$ cat src/rtl/reg_file_reader.sv
// Burst reader for a 1-cycle-latency register file. It streams len words from base_addr through
// a 2-entry output buffer with a valid/ready handshake. Optional READ_PARITY_EN adds out_parity.
module reg_file_reader #(
  parameter int DATA_W = 8,
  parameter int ADDR_W = 4
) (
  input  logic              Clk,
  input  logic              R,
  input  logic              start,
  input  logic [ADDR_W-1:0] base_addr,
  input  logic [ADDR_W:0]   len,
  output logic              rd_en,
  output logic [ADDR_W-1:0] rd_addr,
  input  logic [DATA_W-1:0] rd_data,
  output logic [DATA_W-1:0] out_data,
  output logic              out_valid,
  input  logic              out_ready,
`ifdef READ_PARITY_EN
  output logic              out_parity,
`endif
  output logic              busy,
  output logic              done
);

  typedef enum logic [1:0] {IDLE, FETCH, DRAIN} state_t;

  state_t            state;
  logic [ADDR_W:0]   rd_left;
  logic [ADDR_W:0]   xfer_left;
  logic [1:0]        occ;
  logic              in_flight;
  logic [DATA_W-1:0] slot1;

  logic              push, pop;
  logic [2:0]        used_c;
  logic [1:0]        occ_next;
  logic              head_ld, slot1_ld;
  logic [DATA_W-1:0] head_nxt;

  assign push = in_flight;
  assign pop  = out_valid & out_ready;
  assign busy = (state != IDLE);

  // Credit for the pop at this edge, so a 2-entry buffer sustains one word per cycle.
  assign used_c = {1'b0, occ} + {2'b0, in_flight} - {2'b0, pop};
  assign rd_en  = (state == FETCH) && (used_c < 3'd2);

  always_comb begin
    occ_next = occ + {1'b0, push} - {1'b0, pop};
    head_ld  = 1'b0;
    head_nxt = out_data;
    if (push && (occ == 2'd0 || (occ == 2'd1 && pop))) begin
      head_ld  = 1'b1;
      head_nxt = rd_data;
    end else if (pop && occ == 2'd2) begin
      head_ld  = 1'b1;
      head_nxt = slot1;
    end
    slot1_ld = push && ((occ == 2'd1 && !pop) || (occ == 2'd2 && pop));
  end

  always_ff @(posedge Clk or negedge R) begin
    if (!R) begin
      state     <= IDLE;
      rd_addr   <= '0;
      rd_left   <= '0;
      xfer_left <= '0;
      occ       <= '0;
      in_flight <= 1'b0;
      slot1     <= '0;
      out_data  <= '0;
      out_valid <= 1'b0;
`ifdef READ_PARITY_EN
      out_parity <= 1'b0;
`endif
      done      <= 1'b0;
    end else begin
      done      <= 1'b0;
      in_flight <= rd_en;
      occ       <= occ_next;
      out_valid <= (occ_next != 2'd0);
      if (head_ld) begin
        out_data <= head_nxt;
`ifdef READ_PARITY_EN
        out_parity <= ^head_nxt;
`endif
      end
      if (slot1_ld) slot1 <= rd_data;

      case (state)
        IDLE: begin
          if (start) begin
            if (len == '0) begin
              done <= 1'b1;
            end else begin
              state     <= FETCH;
              rd_addr   <= base_addr;
              rd_left   <= len;
              xfer_left <= len;
            end
          end
        end
        FETCH: begin
          if (rd_en) begin
            rd_addr <= rd_addr + ADDR_W'(1);
            rd_left <= rd_left - (ADDR_W+1)'(1);
            if (rd_left == (ADDR_W+1)'(1)) state <= DRAIN;
          end
        end
        default: ;
      endcase

      // The final transfer can only happen in DRAIN, after the last read has issued.
      if (state != IDLE && pop) begin
        xfer_left <= xfer_left - (ADDR_W+1)'(1);
        if (xfer_left == (ADDR_W+1)'(1)) begin
          state <= IDLE;
          done  <= 1'b1;
        end
      end
    end
  end

endmodule

$ cat config.mk
export PLATFORM = ihp-sg13g2
export DESIGN_NAME = reg_file_reader
export DESIGN_NICKNAME = d
export VERILOG_FILES = /design/src/rtl/reg_file_reader.sv
export SDC_FILE = /design/constraint.sdc
export NUM_CORES = 1
export LEC_CHECK = 0
export BUFFER_PORTS_ARGS = -buffer_cell sg13g2_buf_2
export CAP_MARGIN = 10
export CORE_ASPECT_RATIO = 1.25
export CORE_MARGIN = 22
export CORE_UTILIZATION = 55
export CTS_BUF_LIST = sg13g2_buf_16
export CTS_CLUSTER_DIAMETER = 40
export DETAILED_ROUTE_END_ITERATION = 6
export PLACE_DENSITY = 0.81
export SYNTH_ARGS = -nofsm -noshare
export SYNTH_HDL_FRONTEND = slang
export SYNTH_SLANG_ARGS = --single-unit
$ cat constraint.sdc
create_clock -name Clk -period 3.2 [get_ports Clk]
set_input_delay 0.32 -clock Clk [delete_from_list [all_inputs] [get_ports Clk]]
set_output_delay 0.32 -clock Clk [all_outputs]
set_load 0.1 [all_outputs]
Word-level counts from Yosys, hierarchy flattened --
Cells that the tools add are included.
Storage, ports and cells: input port bits 21, output and inout bits 16, register bits 37
Operators by class: muxes and demuxes 26, $add $sub $neg 7, magnitude comparators 1, bitwise gates (word level) 1, reductions and logical operators 22, equality and inequality tests 9
Operator list (count):
- 5-bit 2-to-1 mux | 5
- 8-bit 2-to-1 mux | 2
- 2-bit 2-to-1 mux | 6
- 4-bit 2-to-1 mux | 3
- 2-bit nonzero test | 6
- 5-bit by 1-bit == test with 1-bit output (second input constant) | 2
- 5-bit case mux with 2 select lines | 1
- 5-bit by 1-bit subtractor with 5-bit output (second input constant) | 2
- 4-bit case mux with 2 select lines | 1
- 1-bit logical AND | 7
- 1-bit 2-to-1 mux | 7
- 2-bit != test (second input constant) | 3
- 5-bit zero test | 1
- 4-bit by 1-bit adder with 4-bit output (second input constant) | 1
- 2-bit by 1-bit == test with 1-bit output (second input constant) | 2
- 2-bit zero test | 2
- 2-bit case mux with 2 select lines | 1
- 4-bit AND reduction | 1
- 2-bit by 1-bit adder with 3-bit output | 1
- 3-bit by 2-bit less-than comparator with 1-bit output (second input constant) | 1
- 3-bit AND reduction | 1
- 3-bit by 1-bit subtractor with 3-bit output | 1
- 2-bit by 1-bit adder with 2-bit output | 1
- 2-bit == test (second input constant) | 1
- other kinds (6) | 7

Longest topological paths before layout --
Gate-level depths: netlist (run 1).
word-level depth 8, gate-level depth with buffers 7, depth with buffers taken out 5

Worst setup path before layout (run 1) --
OpenSTA, ideal clock, no wires.
kind register to register, from register out_valid, to register state[0], arrival 1.298 ns, cell stages (with the launch flop) 7, required time 3.078 ns, path buffers 1, path slack 1.780 ns, cells stage by stage dfrbpq_1 -> nand2_2 -> a21oi_2 -> and2_1 -> buf_2 -> and2_1 -> o21ai_1
On the way: word-level cells in the longest chain between the ends 8, elaborated cells between the ends (all ways) 9, classes of those cells add/sub (1); order compare (1); mux (4); bitwise (1); reduce/logical (2)
RTL lines:
- start, declared | RTL line 16 | output logic out_valid,
- start signal, assigned | RTL line 81 | out_valid <= (occ_next != 2'd0);
- 1-bit bitwise AND * | RTL line 41 | assign pop = out_valid & out_ready;
- 3-bit by 1-bit subtractor with 3-bit output * | RTL line 45 | assign used_c = {1'b0, occ} + {2'b0, in_flight} - {2'b0, pop};
- 3-bit by 2-bit less-than comparator with 1-bit output * | RTL line 46 | assign rd_en = (state == FETCH) && (used_c < 3'd2);
- 1-bit logical AND * | RTL line 46
- net rd_en | RTL line 12 | output logic rd_en,
- 2-bit 2-to-1 mux * | RTL line 104 | if (rd_en) begin
- 2-bit case mux with 2 select lines * | RTL line 90 | case (state)
- 2-bit 2-to-1 mux | RTL line 116 | if (xfer_left == (ADDR_W+1)'(1)) begin
- 2-bit 2-to-1 mux * | RTL line 114 | if (state != IDLE && pop) begin
- end signal, assigned | RTL line 96 | state <= FETCH;
- end signal, assigned | RTL line 107 | if (rd_left == (ADDR_W+1)'(1)) state <= DRAIN;
- end signal, assigned | RTL line 117 | state <= IDLE;
- end, declared | RTL line 27 | state_t state;
The timed path passes the listed nets; every way through them passes the cells marked *. A chain may end at the register's enable or synchronous reset.

Worst setup path in the final report (run 1) --
from input out_ready, to register slot1[3]
On the way: word-level cells in the longest chain between the ends 5, elaborated cells between the ends (all ways) 6, classes of those cells bitwise (1); reduce/logical (5)
RTL lines:
- start, declared | RTL line 17 | input logic out_ready,
- 1-bit bitwise AND * | RTL line 41
- 1-bit zero test | RTL line 59 | slot1_ld = push && ((occ == 2'd1 && !pop) || (occ == 2'd2 && pop));
- 1-bit logical AND | RTL line 59
- 1-bit logical OR * | RTL line 59
- 1-bit logical AND * | RTL line 59
- end signal, assigned | RTL line 88 | if (slot1_ld) slot1 <= rd_data;
- end, declared | RTL line 32 | logic [DATA_W-1:0] slot1;
Mark *: on every way between the ends. The rest lies on a longest branch, timed or not.

==> flow_summary.ini, run 1 <==
[run_status]
status = finished, final reports clean

[layout]
syn_to_final_growth_pct = 21.1
final_nets = 265
drive_gt1_share_pct = 22.0
nFillCells = 289
antennaDiodeCount = 0
fin_util_pct = 67.8

[yosys]
yosysTopAreaCell = dfrbpq_1
syn_inst = 193
yosysWarnings = 1
synth_top_area_share_pct = 53.1
yosysUniqueCellTypes = 30
syn_nets = 214
ys_seq_elements = 37
seq_area_frac_synth_pct = 53.1
syn_area_um2 = 3410
synth.area.top_cells = dfrbpq_1, o21ai_1, mux2_1
synthFlopType = dfrbpq_1
syn_area_per_cell_um2 = 17.7

[cts]
cts_resized = 0
htree_levels = 3
cts_root_buffer = buf_16
insertion_delay_ps = 160
numCtsBuffers = 9
ctsHoldBuffers = 0
cts_tree = done
clk_pin_slew_ps = 20
clkSinkCount = 37
post_cts.repair.setup_buffers = 0
clockBufferDepth = 2

[setup_path]
r2r-end = slot1[3]$_DFFE_PN0P_
cp.required_ps = 3240
crit_path_end_kind = register
crit_fanout = 8
r2r_setup_slack_ps = 1790
r2r_cells = 5
worstSetupPathType = in2reg
reg2reg_from = out_valid$_DFF_PN0_
cp.arrival_ps = 1460
cp-start-kind = primary input

[detailed_routing]
dr_wl_metal3_mm = 2.95
metal2_length_mm = 3.22
num_vias = 1609
drt_iter0_markers = 70
finalWirelength_mm = 6.43
ant_nets = 0
wl_per_cell_um = 26.2
first_pass_iters = 4
drc = 0
viasPerCell = 6.57
wl_metal4_um = 261

[power]
p_leak_nw = 153
cellPowerDensity_nw_per_um2 = 591
irDropWorstVdd_mv = 5.43

[timing]
setup_viol = 0
skew_ps = 0.942
rsz0062_at_grt = no
maxSlewViolCount = 0
fin_crit_ps = 1420
max-slew-margin-rel_pct = 76.1
period_share_pct = 44.4
worstMarginPinSlew_ps = 599
hold_violations = 0
drv_fanout = 0
finalSetupTns_ps = 0
fmax_mhz = 704

[floorplan]
io-pin-count = 37
die_width_um = 114
dieArea_um2 = 15100
start_util_pct = 56.0
fp.coreArea_um2 = 6090
rows = 23
tap_cells = 0
die_h_um = 132

[min_path]
min_path_type = reg2reg
hp-start = out_data[0]$_DFFE_PN0P_
hold_path_end = out_data[0]$_DFFE_PN0P_
hold_depth = 2

[grt]
grtUsageTotal_pct = 6.29
grt_start_max_net_pins = 9
grt_pass1_vias = 1642
grt.overflow.total = 0
antenna_found_initial = 0
grt_pass1_wl_mm = 10.3

[place]
dp_hpwl_mm = 4.88
gp_congestion = 0.513
portBuffers = 36

[flow_run]
cap_violations = 0
cell type report:
type                            count  area (µm²)  area share (%)
Clock inverter                      3        16.3           0.395
Clock buffer                        9         408            9.88
Timing Repair Buffer               45         392            9.49
Inverter                           20         109            2.64
Sequential cell                    37        1810            43.9
Multi-Input combinational cell    131        1390            33.7
power by group:
| part | switching [mW] | total, mW | internal, mW |
|---|---|---|---|
| Sequential | 0.102 | 1.04 | 0.934 |
| Clock | 0.153 | 0.563 | 0.410 |
| Combinational | 0.577 | 0.844 | 0.267 |
flip-flops by register name, indices dropped and copies added (netlist names):
name,cells
out_data,8
done,1
xfer_left,5
rd_addr,4
out_valid,1
slot1,8
rd_left,5
state,2
occ,2
in_flight,1
cells by family (layout without fill, tap and decap cells):
logic type	count (synthesis)	after routing	share of synthesized area (%)
compound gates	56	56	16.9
simple gates	62	62	17.3
xor+xnor	3	3	1.28
mux	10	10	5.37
flops	37	37	53.1
buf+inv	25	77	6.01
placed cells by master (no fill, tap or decap), types with 3 or more instances in the layout:
cell      Yosys  layout
a21o_1        3       3
a21oi_1      10      10
a221oi_1      5       5
a22oi_1      14      14
and2_1       11      11
buf_1         0       9
buf_16        1       9
buf_2         3      36
dfrbpq_1     37      37
inv_1        20      23
mux2_1        9       9
nand2_1      11      11
nand2b_1      7       7
nand3b_1      4       4
nor2_1        8       8
nor3_1        3       3
o21ai_1      23      23
or2_1         3       3
xnor2_1       3       3
cell usage after synthesis, drive strengths merged, types with 4 or more instances:
cell	instances
a21oi	11
a221oi	5
a22oi	14
and2	11
buf	5
dfrbpq	37
inv	20
mux2	10
nand2	13
nand2b	7
nand3b	4
nor2	10
nor3	5
o21ai	23
how the worst max path moves through the flow:
stage | from | to | slack (ps)
final | out_ready | slot1[3]$_DFFE_PN0P_ | 1780
after global routing | out_valid$_DFF_PN0_ | slot1[3]$_DFFE_PN0P_ | 1650
after CTS | state[1]$_DFF_PN0_ | rd_en | 1770
after detailed placement | out_ready | slot1[3]$_DFFE_PN0P_ | 1610
after global placement | out_ready | slot1[2]$_DFFE_PN0P_ | 1750
after floorplan | out_valid$_DFF_PN0_ | state[0]$_DFF_PN0_ | 1780
worst max-delay path, cell delays in order:
cell and delay (ps):
buf_2 70, nand2_2 110, and2_1 130, and2_1 80, o21ai_1 470, mux2_1 270
per-stage QoR:
| stage | cell area (µm²) | hold WS (ps) | power (mW) | instances | worst slack (ps) |
|---|---|---|---|---|---|
| 6_report | 4130 | 301 | 2.44 | 245 | 1780 |
| 2_1_floorplan | 3410 | 284 | 1.71 | 193 | 1780 |
| 4_1_cts | 4130 | 305 | 2.45 | 245 | 1770 |
| 5_1_grt | 4130 | 321 | 2.55 | 245 | 1650 |
| 3_5_place_dp | 3710 | 295 | 1.88 | 233 | 1610 |
| 3_3_place_gp | 3710 | 288 | 1.86 | 233 | 1750 |
layer usage:
layer	vias up	part of all wire (%)	global-route usage (%)
Metal2	740	50	16.1
Metal3	53	46	9.75
Metal4	0	4.1	0
Metal5	-	0	0
Metal1	816	-	-
Power figures use the tool's default switching activity.
==> run 2, diff against run 1 <==
CORE_UTILIZATION = 50   (was 55)
PLACE_DENSITY = 0.77   (was 0.81)
clock period = 1.2 ns   (was 3.2 ns; I/O delays follow)
==> run 2 against run 1 <==
Effect of this change:
- clock skew rose by 4.3 ps
- non-clock buffer count rose by 9
- count of clock-buffer cells in the layout did not move
- clock power rose to 2.7 times the previous value
- die area rose by 6.4%
- sequential power rose to 2.7 times the previous value
- sequential share of layout area fell by 1.5 points
- setup slack got worse by 1700 ps
- design area rose by 3.6%
- via count fell by 2.8%
- largest cell class unchanged
- highest routed layer unchanged
==> flow_summary.ini, run 2 (same netlist as run 1, synthesis figures left out) <==
[detailed_routing]
drt_iter0_markers = 140
wl_per_cell_um = 25.3
finalWirelength_mm = 6.52
metal2_length_mm = 3.53
ant_nets = 0
dr_wl_metal3_mm = 2.87
num_vias = 1564
wl_metal4_um = 117
first_pass_iters = 4
viasPerCell = 6.06
drc = 0

[power]
p_leak_nw = 181
sequentialPowerShare_pct = 41.3
combPwrFrac_pct = 36.0
p_switching_mw = 2.28
cellPowerDensity_nw_per_um2 = 1570
p_int_mw = 4.46
clkPwrFrac_pct = 22.7
irDropWorstVdd_mv = 7.48
swShare_pct = 33.8

[layout]
antennaDiodeCount = 0
syn_to_final_growth_pct = 25.5
top_regs = out_data: 8 flops, slot1: 8 flops
instances_no_fill = 258
final_cell_mix = buf_2, dfrbpq_1, inv_1, o21ai_1, buf_1
final_cell_area_um2 = 4280
drive_gt1_share_pct = 24.4
fin_util_pct = 64.3
final_nets = 274
final_common_cell = buf_2

[floorplan]
dieArea_um2 = 16100
rows = 24
die_h_um = 136
fp.coreArea_um2 = 6660
io-pin-count = 37
die_width_um = 118
start_util_pct = 51.2
tap_cells = 0

[setup_path]
cp-start-kind = register
worstSetupPathType = reg2out
critical-path-max-stage-delay_ps = 220
worst_path_max_delay_cell = dfrbpq_1
r2r_setup_slack_ps = 80
cp.required_ps = 1080
r2r_cells = 6
reg2reg_from = state[0]$_DFF_PN0_
crit_path_end_kind = output pin
cp.arrival_ps = 1040
cp_num_buf_inv = 2
critPathTopFamily = compound AO/OA/AOI/OAI gates
crit_fanout = 8
cp_cell_sequence = a21o_1 > a21oi_2 > and2_2 > buf_4 > buf_16
r2r-end = rd_addr[1]$_DFFE_PN0P_

[timing]
worstMarginPinSlew_ps = 248
setup_viol = 0
finalSetupTns_ps = 0
skew_ps = 5.28
fmax_mhz = 865
rsz0062_at_grt = yes
max-slew-margin-rel_pct = 90.1
fin_crit_ps = 1160
maxSlewViolCount = 0
period_share_pct = 96.4
hold_violations = 0
drv_fanout = 0
fin_worst_hold_slack_ps = 162

[cts]
clkSinkCount = 37
htree_levels = 3
cts_root_buffer = buf_16
insertion_delay_ps = 160
cts_tree = done
clockBufferDepth = 2
numCtsBuffers = 9
clk_pin_slew_ps = 20

[grt]
grt_pass1_wl_mm = 9.99
grt_pass1_vias = 1617
grt_start_max_net_pins = 9
antenna_found_initial = 0
grt.overflow.total = 0
grtUsageTotal_pct = 5.89

[min_path]
hold_depth = 3
hold_path_end = rd_addr[1]$_DFFE_PN0P_
hp-start = base_addr[1]
min_path_type = in2reg

[place]
dp_hpwl_mm = 5.03
gp_congestion = 0.513
portBuffers = 36
dpl_cell_area_um2 = 3790
dp_cells = 238

[run_status]
status = finished, final reports clean

[flow_run]
cap_violations = 0
[run 2: cell count changes in the layout (fill, tap and decap cells not counted)]
cell,change
buf_2,+1
buf_1,+6
buf_16,+1
dfrbpq_2,+2
dfrbpq_1,-2
inv_1,+4
nand2b_1,-1
buf_4,+1
and2_1,-2
nor2_1,-1
nor2_2,+1
nand2b_2,+1
and2_2,+2
[run 2: final cells by class]
cell class,count,area [µm²]
Multi-Input combinational cell,131,1410
Timing Repair Buffer,54,504
Inverter,20,109
Clock buffer,9,408
Fill cell,335,2380
Sequential cell,37,1820
Clock inverter,7,38.1
[run 2: how the worst max path moves through the flow]
stage                        start                      end  slack [ps]  cells past startpoint
2_1_floorplan  out_valid$_DFF_PN0_  out_data[0]$_DFFE_PN0P_          20                      6
3_3_place_gp             out_ready     slot1[1]$_DFFE_PN0P_         140                      7
3_5_place_dp                len[1]   rd_left[2]$_DFFE_PN0P_          90                      6
4_1_cts        in_flight$_DFF_PN0_                    rd_en           9                      5
5_1_grt           occ[0]$_DFF_PN0_                    rd_en         -20                      5
6_report       in_flight$_DFF_PN0_                    rd_en          40                      5
[run 2: timing repair]
action                     in CTS  in global routing
setup buffers                   0                  4
hold buffers                    0                  0
gates resized for setup         0                  5
setup endpoints to repair       0                  7
hold endpoints to repair        0                  0
[run 2: power groups by stage]
stage               Combinational (mW)  Clock, mW  Sequential (mW)
finish                            2.43       1.53             2.78
global route                      2.59       1.60             2.83
CTS                               2.38       1.55             2.77
detailed placement                2.36          0             2.78
global placement                  2.33          0             2.75
floorplan                         1.19          0             3.39
[run 2: per-stage QoR]
step	power, mW	setup WS (ps)
after floorplan	4.59	23.7
after global placement	5.08	142
after detailed placement	5.14	94.3
after CTS	6.69	8.73
after global routing	7.01	-16.8
final	6.73	43.5
[run 2: tightest hold or removal path, delay by kind of cell]
family                 cells  cell delay (ps)
buffers and inverters      1               60
and+or+nand+nor            1               60
AOI/OAI and AO/OA          1               40
[run 2: metal layers]
layer	up-vias	part of all wire (%)	global-route usage (%)
Metal4	0	1.8	0
Metal1	838	-	-
Metal3	27	44	8.89
Metal2	699	54	15.7
Metal5	-	0	0
